## src/rtl/add_accum_unit.sv

```systemverilog
// Add/subtract/accumulate/clear unit with a one-entry registered result stage and valid/ready handshake.
// Optional build macro ADD_ACC_SATURATE_EN: accumulator clamps at all-ones on overflow instead of wrapping.
module add_accum_unit #(
  parameter int WIDTH = 4,
  parameter int ACC_W = 8
) (
  input  logic             clk,
  input  logic             rst_n,
  input  logic             in_valid,
  output logic             in_ready,
  input  logic [1:0]       op,
  input  logic [WIDTH-1:0] a,
  input  logic [WIDTH-1:0] b,
  output logic             out_valid,
  input  logic             out_ready,
  output logic [ACC_W-1:0] res,
  output logic [ACC_W-1:0] acc,
  output logic             ovf
);

  typedef enum logic [1:0] {
    OP_ADD = 2'b00,
    OP_SUB = 2'b01,
    OP_ACC = 2'b10,
    OP_CLR = 2'b11
  } op_e;

  typedef enum logic {
    ST_EMPTY = 1'b0,
    ST_FULL  = 1'b1
  } state_e;

  state_e           state_q, state_d;
  logic [ACC_W-1:0] res_q, res_d;
  logic [ACC_W-1:0] acc_q, acc_d;
  logic             ovf_q, ovf_d;

  logic             accept;
  logic [WIDTH:0]   add_sum;
  logic [WIDTH:0]   sub_diff;
  logic [ACC_W:0]   acc_sum;
  logic             acc_carry;
  logic [ACC_W-1:0] acc_next;

  // The output stage can take a new result whenever it is empty or is being drained this cycle.
  assign in_ready = (state_q == ST_EMPTY) || out_ready;
  assign accept   = in_valid && in_ready;

  // One extra bit keeps the carry of ADD and the borrow of SUB (mod 2^(WIDTH+1)).
  assign add_sum   = {1'b0, a} + {1'b0, b};
  assign sub_diff  = {1'b0, a} - {1'b0, b};
  assign acc_sum   = {1'b0, acc_q} + (ACC_W+1)'(a);
  assign acc_carry = acc_sum[ACC_W];

`ifdef ADD_ACC_SATURATE_EN
  assign acc_next = acc_carry ? {ACC_W{1'b1}} : acc_sum[ACC_W-1:0];
`else
  assign acc_next = acc_sum[ACC_W-1:0];
`endif

  always_comb begin
    // NOTE: every variable gets a default first so no path leaves it unassigned (no latch).
    state_d = state_q;
    res_d   = res_q;
    acc_d   = acc_q;
    ovf_d   = ovf_q;

    case (state_q)
      ST_EMPTY: if (accept) state_d = ST_FULL;
      ST_FULL:  if (out_ready && !accept) state_d = ST_EMPTY;
      default:  state_d = ST_EMPTY;
    endcase

    // Operands are only looked at on accept, so a stalled source may change them freely.
    if (accept) begin
      case (op_e'(op))
        OP_ADD: res_d = ACC_W'(add_sum);
        OP_SUB: res_d = ACC_W'(sub_diff);
        OP_ACC: begin
          acc_d = acc_next;
          res_d = acc_next;
          if (acc_carry) ovf_d = 1'b1;
        end
        OP_CLR: begin
          acc_d = '0;
          ovf_d = 1'b0;
          res_d = '0;
        end
        default: res_d = res_q;
      endcase
    end
  end

  always_ff @(posedge clk) begin
    // NOTE: reset is synchronous and takes priority over any accept in the same cycle.
    if (!rst_n) begin
      state_q <= ST_EMPTY;
      res_q   <= '0;
      acc_q   <= '0;
      ovf_q   <= 1'b0;
    end else begin
      // NOTE: non-blocking assignments so every register samples pre-edge values.
      state_q <= state_d;
      res_q   <= res_d;
      acc_q   <= acc_d;
      ovf_q   <= ovf_d;
    end
  end

  assign out_valid = (state_q == ST_FULL);
  assign res       = res_q;
  assign acc       = acc_q;
  assign ovf       = ovf_q;

endmodule

```

## config.mk

```make
export PLATFORM = asap7
export DESIGN_NAME = add_accum_unit
export DESIGN_NICKNAME = d
export VERILOG_FILES = /design/src/rtl/add_accum_unit.sv
export SDC_FILE = /design/constraint.sdc
export NUM_CORES = 1
export LEC_CHECK = 0
export ABC_AREA = 1
export BUFFER_PORTS_ARGS = -buffer_cell BUFx2_ASAP7_75t_R
export CORE_ASPECT_RATIO = 1.5
export CORE_MARGIN = 2
export CORE_UTILIZATION = 30
export CORNER = WC
export DETAILED_ROUTE_END_ITERATION = 12
export GPL_ROUTABILITY_DRIVEN = 0
export PLACE_DENSITY = 0.62
export SYNTH_ARGS = -nofsm -noshare
export SYNTH_HDL_FRONTEND = slang
export SYNTH_SLANG_ARGS = --single-unit
```

## constraint.sdc

```tcl
# times in ps, capacitances in fF
create_clock -name clk -period 595 [get_ports clk]
set_clock_uncertainty 10 [all_clocks]
set_input_delay 148.75 -clock clk [delete_from_list [all_inputs] [get_ports clk]]
set_output_delay 148.75 -clock clk [all_outputs]
set_load 10 [all_outputs]
```

### Word level (Yosys, flattened, before mapping)

Cells that the tools add are included.

| storage, ports and cells | value |
|---|---|
| flip-flop bits (word level) | 18 |
| bits of input ports | 14 |
| word-level logic and storage cells | 27 |

| operators by class | value |
|---|---|
| add/sub/neg operators | 3 |
| eq/ne operators | 4 |
| mux-type cells | 7 |
| bitwise logic cells | 1 |
| reduce and logical (&&, ||, !) cells | 8 |

Operators by type and width:

| operator | number |
|---|---|
| one-hot mux 8 bit (4 select lines) | 1 |
| one-hot mux 8 bit (2 select lines) | 1 |
| adder 8 x 4 -> 9 bit | 1 |
| adder 4 x 4 -> 5 bit | 1 |
| subtractor 4 x 4 -> 5 bit | 1 |
| equality test 2 bit (second input constant) | 2 |
| one-hot mux 1 bit (2 select lines) | 2 |
| two-way mux 1 bit | 3 |
| AND reduction 3 bit | 1 |
| equality test 2 x 1 -> 1 bit (second input constant) | 1 |
| logical AND 1 bit | 2 |
| logical NOT 2 bit | 1 |
| != test 2 bit (second input constant) | 1 |
| AND reduction 2 bit | 1 |
| nonzero test 2 bit | 1 |
| logical NOT 1 bit | 1 |
| logical OR 1 bit | 1 |
| inverter 1 bit | 1 |

### Longest topological paths before layout

Gate-level depths: netlist of run 1.

| depth | value |
|---|---|
| depth in word-level cells | 7 |
| gate-level depth with buffers | 13 |
| mapped depth without buffers | 12 |

### Least setup slack after synthesis of run 1

No wires, ideal clock.

| path | value |
|---|---|
| kind | register -> register |
| start | register acc_q[0], in the netlist acc[0] |
| end | register acc_q[4], in the netlist acc[4] |
| library setup time | 27.6 ps |
| data arrival time | 519.8 ps |
| data required time | 557.4 ps |
| slack | 37.6 ps |
| stages on the path, launching flop included | 12 |
| path buffers | 0 |
| cells stage by stage | DFFHQNx1 > INVx1 > AND2x2 > FAx1 > INVx3 > OA21x2 > OAI21x1 > NOR2x2 > INVx1 > AND3x1 > AO21x1 > AND2x4 |

| on the way | value |
|---|---|
| longest elaborated chain between the ends | 2 |

Ends and longest elaborated chain:

| item | line | RTL |
|---|---|---|
| start: declaration | 35 | `logic [ACC_W-1:0] acc_q, acc_d;` |
| start signal: assignment | 99 | `acc_q <= '0;` |
| start signal: assignment | 105 | `acc_q <= acc_d;` |
| adder 8 x 4 -> 9 bit | 52 | `assign acc_sum = {1'b0, acc_q} + (ACC_W+1)'(a);` |
| one-hot mux 8 bit (2 select lines) | 76 | `case (op_e'(op))` |

No other way between the ends.
A chain may end at the register's enable or synchronous reset.

### Worst setup path after layout of run 1

Ends and elaborated chain as after synthesis.

==> results.yml, run 1 <==
layout:
  final_layout_size_suffix_gt1_share_pct: 35.6
  seq_area_um2: 5.25
  final_util_pct: 39.0
  nNetsFinal: 221
  n_fill_cell: 337
  multi_input_area_um2: 11.7
  diodes: 0
  area_delta_synth_final_pct: 24.1
clocking:
  clockRootBuffer: "BUFx2"
  cts.hold.buffers_added: 0
  ctsLongestPathBuffers: 2
  cts_max_level: 1
  numClockSinks: 18
  numCtsBuffers: 3
  cts_tree: "done"
  cts_resized: 0
  path_clk_slew_ps: 52
  worstSkewPairLatency_ps: 68
  postCtsSetupRepairBufs: 0
setup_path:
  cp_common_cell: "INVx1"
  crit_chain: "INVx1 > AND2x2 > FAx1 > INVx3 > OA21x2 > OAI21x1 > NOR2x2 > INVx1 > AND3x1 > AO21x1 > AND2x4"
  critPathCaptureType: "flip-flop"
  worstSetupPathType: "reg2reg"
  cpMaxStageDelayCell: "DFFHQNx1"
  worstSetupStartpointType: "flip-flop"
  cpPeakStageDelay_ps: 92
  arrival_ps: 571
  critPathMaxFanout: 3
  crit_family: "simple AND/OR/NAND/NOR gates"
  critPathBufInv: 3
  cp.required_ps: 635
synthesis:
  yosysUniqueCellTypes: 30
  ys.flop_type: "DFFHQNx1"
  syn-num-nets: 184
  ys_async_sr_fraction_pct: 0
  yosys_warnings: 1
  syn-instance-count: 166
  avgSynthCellArea_um2: 0.116
  ys_seq_area_share_pct: 27.2
  synth_area_um2: 19.3
  synth_seq_cells: 18
global_route:
  grt_usage_pct: 3.40
  grt_max_degree: 11
  grt_overflow: 0
  grt_pass1_vias: 1338
  grt_pass1_wl_um: 641
floorplan:
  die_w_um: 10.5
  core.rowCount: 35
  core_area_um2: 61.2
  io-pin-count: 33
  start_util_pct: 31.5
  die_area_um2: 146
  die_h_um: 13.8
flow_run:
  maxCapViolCount: 0
timing:
  maxSlewHeadroom_pct: 49.9
  setup-violations-final: 0
  fin_crit_sh_pct: 89.1
  timing.fmax_ghz: 1.89
  finalHoldViolations: 0
  tightestPinTransition_ps: 160
  holdWs_ps: 68.2
  rsz0062_at_grt: "no"
  tns_ps: 0
  period_minus_slack_ps: 530
  drv_slew: 0
routing:
  wire_per_inst_um: 1.47
  drc: 0
  wirelength_um: 399
  antenna_left: 0
  wl_m3_um: 201
  num_vias: 1420
  drt-pass1-iter-count: 2
  vias_per_cell: 5.22
  first_iter_violations: 17
  dr_wl_m4_um: 34
  routedLengthm2_um: 151
power_and_ir_drop:
  clkPwrFrac_pct: 23.0
  powerDensity_nw_per_um2: 2830
  p_seq_share_pct: 44.1
  comb_power_share_pct: 32.9
  p_sw_uw: 23.6
  p_int_uw: 43.8
  vdd_drop_max_mv: 0.757
  p_sw_share_pct: 34.9
  p_leak_uw: 0.276
status:
  status: "completed"
placement:
  port_buffers: 32
  dpl.hpwl_um: 349
min_path:
  min_path_type: "reg2reg"
## sequential cells by signal (all words and copies together) (netlist names)
name,flops
ovf,1
acc,8
out_valid,1
res,8
## cells in the mapped netlist, types with 3 or more instances
cell type | number | share of area [%]
OAI21x1 | 7 | 4.2
NOR2x2 | 3 | 2.3
XOR2x2 | 3 | 2.5
INVx2 | 3 | 0.91
AO21x1 | 12 | 5.4
AOI21x1 | 18 | 11
NOR2x1 | 8 | 3.6
DFFHQNx1 | 18 | 27
AND3x1 | 5 | 2.3
NAND3x1 | 4 | 3.3
FAx1 | 4 | 4.2
INVx1 | 38 | 8.6
AND2x2 | 9 | 4.1
OA21x2 | 7 | 3.7
NAND2x1 | 9 | 4.1
## routing by layer
metal	track usage [%]	vias to the layer above	part of all wire [%]
M4	1.52	15	8.5
M1	-	584	-
M3	7.01	54	50
M7	0	-	0
M6	0	0	0
M2	6.88	767	38
M5	1.05	0	2.8
## kinds of logic after synthesis
family | Yosys count | share of synthesized area (%)
AOI/OAI and AO/OA | 49 | 28.1
adders and majority gates | 4 | 4.24
buffers and inverters | 46 | 12.0
xor gates and xnor gates | 3 | 2.50
and+or+nand+nor | 46 | 25.9
DFF | 18 | 27.2
## layout by cell type, fill, tap and decap left out, types with 7 or more instances in the layout
cell,synthesis,layout
INVx1,38,38
BUFx2,1,37
AOI21x1,18,18
DFFHQNx1,18,18
AO21x1,12,12
AND2x2,9,9
NAND2x1,9,9
NOR2x1,8,8
OAI21x1,7,7
OA21x2,7,7
## through the flow
| step | instance area [µm²] | total power (µW) | setup slack, ps | instances |
|---|---|---|---|---|
| 2_1_floorplan | 19.3 | 49.0 | 37.6 | 166 |
| 3_3_place_gp | 23.6 | 53.5 | 5.35 | 268 |
| 3_5_place_dp | 23.6 | 53.6 | 5.54 | 268 |
| 4_1_cts | 23.9 | 68.1 | 62.1 | 272 |
| 5_1_grt | 23.9 | 70.1 | 47.6 | 272 |
| 6_report | 23.9 | 67.7 | 64.9 | 272 |
## path summary, 6_finish.rpt
| check | startpoint | endpoint | slack (ps) | cells past startpoint |
|---|---|---|---|---|
| setup reg to reg | acc[0] | acc[4] | 65 | 11 |
| setup / recovery | acc[0] | acc[4] | 65 | 11 |
| hold / removal | ovf | ovf | 68 | 1 |
| hold reg to reg | ovf | ovf | 68 | 1 |
## cell type report
cell class                 instances  area share, %
multi-input combinational        102           49.0
sequential                        18           22.0
timing repair buffer              34           10.4
inverter                          44           8.72
tap                               70           8.54
clock buffer                       4           1.40
## worst reg2reg max path, stage by stage (launching register included)
cell and delay, ps:
DFFHQNx1 92, INVx1 29, AND2x2 41, FAx1 66, INVx3 28, OA21x2 41, OAI21x1 34, NOR2x2 37
INVx1 26, AND3x1 50, AO21x1 33, AND2x4 28
## power groups by stage
stage          Sequential (µW)  Clock, µW  Combinational (µW)
6_report                  29.8       15.6                22.3
5_1_grt                   29.9       16.6                23.5
4_1_cts                   29.8       15.7                22.6
3_5_place_dp              31.1          0                22.5
3_3_place_gp              31.1          0                22.5
2_1_floorplan             31.0          0                18.0
Note: power is estimated with default switching activity, not from simulation.
==> inputs of run 2 (changes only) <==
CORE_ASPECT_RATIO = 1.25   (was 1.5)
CORE_UTILIZATION = 55   (was 30)
MAX_ROUTING_LAYER = M5   (was default)
PLACE_DENSITY = 0.92   (was 0.62)
==> results.yml, run 2 (synthesized netlist as in run 1, its figures left out) <==
clocking:
  cts.hold.buffers_added: 0
  cts_resized: 0
  clockRootBuffer: "BUFx2"
  numClockSinks: 18
  cts_max_level: 1
  postCtsSetupRepairBufs: 0
  ctsLongestPathBuffers: 2
  numCtsBuffers: 3
  cts_tree: "done"
  path_clk_slew_ps: 53
  worstSkewPairLatency_ps: 69
layout:
  final_common_cell: "INVx1"
  nNetsFinal: 220
  final_cells: 247
  n_fill_cell: 176
  mostFrequentLayoutCells: "INVx1, BUFx2, AOI21x1, DFFHQNx1, AO21x1"
  final_layout_size_suffix_gt1_share_pct: 35.3
  diodes: 0
  area_delta_synth_final_pct: 20.0
setup_path:
  critPathCaptureType: "flip-flop"
  worstSetupStartpointType: "flip-flop"
  cp.required_ps: 633
  critPathMaxFanout: 3
  worstSetupPathType: "reg2reg"
  arrival_ps: 554
  reg2reg_depth: 11
global_route:
  grt_pass1_wl_um: 677
  grt_usage_pct: 6.73
  grt_max_degree: 11
  grt_pass1_vias: 1438
  grt_overflow: 0
routing:
  antenna_left: 0
  drt-pass1-iter-count: 3
  wirelength_um: 403
  first_iter_violations: 44
  drc: 0
  vias_per_cell: 5.79
  num_vias: 1431
  wire_per_inst_um: 1.63
flow_run:
  maxCapViolCount: 0
timing:
  setup-violations-final: 0
  tightestPinTransition_ps: 163
  maxSlewHeadroom_pct: 49.1
  finalHoldViolations: 0
  tns_ps: 0
  timing.fmax_ghz: 1.94
  drv_slew: 0
  fin_crit_sh_pct: 86.8
  rsz0062_at_grt: "no"
  period_minus_slack_ps: 516
power_and_ir_drop:
  powerDensity_nw_per_um2: 2920
  vdd_drop_max_mv: 1.86
  p_leak_uw: 0.275
floorplan:
  io-pin-count: 33
  start_util_pct: 59.3
  core.rowCount: 23
  die_area_um2: 98.7
  die_w_um: 9.29
  core_area_um2: 32.5
  die_h_um: 10.6
placement:
  dpl.hpwl_um: 360
  dp.cells: 243
  port_buffers: 32
status:
  status: "completed"
min_path:
  min_path_cells: 1
  min_path_type: "reg2reg"
==> run 2: cell type report <==
type	instances	area [µm²]	area share [%]
sequential	18	5.25	22.7
tap	46	1.34	5.80
multi-input combinational	102	11.7	50.7
clock buffer	4	0.335	1.45
inverter	44	2.08	9.01
timing repair buffer	33	2.41	10.4
==> run 2: worst paths after layout <==
path | from | endpoint | slack [ps]
setup / recovery | acc[0] | acc[4] | 79
hold / removal | ovf | ovf | 69
setup reg to reg | acc[0] | acc[4] | 79
hold reg to reg | ovf | ovf | 69
==> run 2: per-stage QoR <==
stage | power [µW] | utilization (%) | hold WS [ps] | setup WS [ps] | instance area (µm²)
after CTS | 67.7 | 71.1 | 69.5 | 81.8 | 23.1
after global placement | 53.1 | 70.1 | 68.5 | 18.4 | 22.8
after global routing | 69.5 | 71.1 | 72.5 | 62.7 | 23.1
after floorplan | 49.0 | - | 65.6 | 37.6 | 19.3
after detailed placement | 53.6 | 70.1 | 69.8 | 9.10 | 22.8
final | 67.7 | 71.1 | 68.7 | 78.8 | 23.1
==> run 2: critical path: stages, from the launching register on <==
cell      delay, ps
DFFHQNx1         91
INVx1            27
AND2x2           40
FAx1             61
INVx3            26
OA21x2           41
OAI21x1          32
NOR2x2           34
INVx1            25
AND3x1           48
AO21x1           32
AND2x4           28
==> run 2: power breakdown <==
group	internal, µW	switching (µW)
clock network	6.44	8.95
registers	29.3	0.510
logic	7.99	14.2
==> run 2: metal layers <==
layer | global-route usage (%) | wire length, µm | share of wire [%] | vias up
M1 | - | - | - | 582
M3 | 11.8 | 218 | 54 | 74
M7 | - | 0 | 0 | -
M5 | 2.44 | 23 | 5.7 | 0
M2 | 9.27 | 128 | 32 | 756
M6 | - | 0 | 0 | 0
M4 | 1.30 | 32 | 7.9 | 19
==> inputs of run 3 (changes only) <==
ABC_AREA = default   (was 1)
ABC_CLOCK_PERIOD_IN_PS = 595   (was default)
CELL_PAD_IN_SITES_DETAIL_PLACEMENT = 0   (was default)
CELL_PAD_IN_SITES_GLOBAL_PLACEMENT = 1   (was default)
CORE_UTILIZATION = 41   (was 55)
PLACE_DENSITY = 0.91   (was 0.92)
==> results.yml, run 3 <==
layout:
  final_common_cell: "BUFx2"
  area_delta_synth_final_pct: 20.5
  nNetsFinal: 199
  diodes: 0
  final_layout_size_suffix_gt1_share_pct: 51.4
  n_fill_cell: 242
  final_area_um2: 21.5
  mostFrequentLayoutCells: "BUFx2, INVx1, DFFHQNx1"
floorplan:
  die_h_um: 11.4
  die_w_um: 9.90
  core.rowCount: 26
  die_area_um2: 113
  io-pin-count: 33
  core_area_um2: 40.9
  start_util_pct: 43.5
routing:
  drc: 0
  antenna_left: 0
  num_vias: 1293
  drt-pass1-iter-count: 2
  dr_wl_m4_um: 30
  wl_m3_um: 184
  first_iter_violations: 20
  vias_per_cell: 5.60
  routedLengthm2_um: 132
  wire_per_inst_um: 1.59
  wirelength_um: 367
placement:
  post_dp_cell_area_um2: 21.3
  dpl.hpwl_um: 311
  port_buffers: 32
clocking:
  cts_resized: 0
  cts_max_level: 1
  cts_tree: "done"
  numClockSinks: 18
  worstSkewPairLatency_ps: 65
  clockRootBuffer: "BUFx2"
  postCtsSetupRepairBufs: 0
  numCtsBuffers: 3
  path_clk_slew_ps: 45
  ctsLongestPathBuffers: 2
  cts.hold.buffers_added: 0
synthesis:
  avgSynthCellArea_um2: 0.122
  synth_common_cells: "INVx1, DFFHQNx1, AND2x2"
  synth_area_um2: 17.8
  synth_seq_cells: 18
  ys.flop_type: "DFFHQNx1"
  syn-num-nets: 164
  synth.top_cell.area_share_pct: 29.5
  ys_seq_area_share_pct: 29.5
  synth_area_leaders: "DFFHQNx1, AND2x2, INVx1"
  ys_async_sr_fraction_pct: 0
  yosys_warnings: 1
  yosysUniqueCellTypes: 29
  synth.most_common_cell: "INVx1"
  synth_top_cell_by_area: "DFFHQNx1"
  syn-instance-count: 146
setup_path:
  worstSetupPathType: "reg2reg"
  worstSetupStartpointType: "flip-flop"
  critPathCaptureType: "flip-flop"
  arrival_ps: 567
  cpMaxStageDelayCell: "DFFHQNx1"
  critPathMaxFanout: 5
  cpPeakStageDelay_ps: 105
  crit_chain: "INVx2 > AND2x2 > FAx1 > MAJx2 > MAJx2 > OR3x1 > BUFx2 > OAI21x1 > AO32x1 > AND2x2"
  cp.required_ps: 631
timing:
  setup-violations-final: 0
  timing.fmax_ghz: 1.89
  finalHoldViolations: 0
  drv_slew: 0
  rsz0062_at_grt: "no"
  maxSlewHeadroom_pct: 62.0
  tns_ps: 0
  tightestPinTransition_ps: 122
  fin_crit_sh_pct: 89.1
  period_minus_slack_ps: 530
global_route:
  grt_usage_pct: 5.19
  grt_max_degree: 19
  grt_overflow: 0
  grt_pass1_vias: 1273
  grt_pass1_wl_um: 573
power_and_ir_drop:
  powerDensity_nw_per_um2: 2990
  p_leak_uw: 0.273
  vdd_drop_max_mv: 1.51
status:
  status: "completed"
flow_run:
  maxCapViolCount: 0
min_path:
  min_path_type: "reg2reg"
==> run 3: metal layers <==
layer | part of all wire [%] | global-route usage, %
M2 | 36 | 7.36
M3 | 50 | 8.82
M4 | 8.2 | 1.14
M5 | 5.4 | 2.01
M6 | 0 | -
M7 | 0 | -
==> run 3: kinds of logic (layout without fill, tap and decap cells) <==
family,count (synthesis),count (layout),synth area share (%)
flip-flops,18,18,29.5
AND/OR/NAND/NOR,35,35,17.7
AO/OA/AOI/OAI,33,33,20.8
adder cells (fa/ha/maj),8,8,7.53
buffers and inverters,40,73,13.6
XOR/XNOR,12,12,11.0
==> run 3: path summary, 6_finish.rpt <==
kind / endpoint / cells after the start / slack, ps / startpoint
hold reg to reg: res[6] / 2 / 89 / res[6]
setup / recovery: res[7] / 10 / 65 / acc[0]
hold / removal: res[6] / 2 / 89 / res[6]
setup reg to reg: res[7] / 10 / 65 / acc[0]
==> run 3: report_power, final <==
part | switching (µW) | internal [µW]
Clock | 8.02 | 4.08
Sequential | 0.434 | 29.3
Combinational | 12.2 | 9.98
Total | 20.6 | 43.4
==> run 3: area by class of cell <==
class                   count  area [µm²]  share of cell area [%]
multi-input cells          88        10.1                    47.3
flip-flops and latches     18        5.25                    24.4
repair buffers             41        2.99                    13.9
well taps                  52        1.52                    7.06
inverters                  29        1.36                    6.31
clock buffers               3       0.219                    1.02
==> run 3: worst max-delay path: cells and delay by family (launching register included) <==
| family | cells | cell delay [ps] |
|---|---|---|
| fa+ha+maj | 3 | 138 |
| compound gates | 2 | 59 |
| flops | 1 | 105 |
| simple gates | 3 | 126 |
| buf+inv | 2 | 71 |
==> run 3: stage by stage <==
step,hold slack [ps],total power (µW),util (%),instances,worst slack (ps)
6_report,89.2,64.3,52.5,231,64.7
5_1_grt,93.3,66.4,52.5,231,50.1
4_1_cts,89.5,64.8,52.5,231,64.6
3_5_place_dp,89.6,53.4,51.9,228,6.23
3_3_place_gp,89.5,53.2,51.9,228,10.5
2_1_floorplan,90.9,49.1,-,146,0.0355
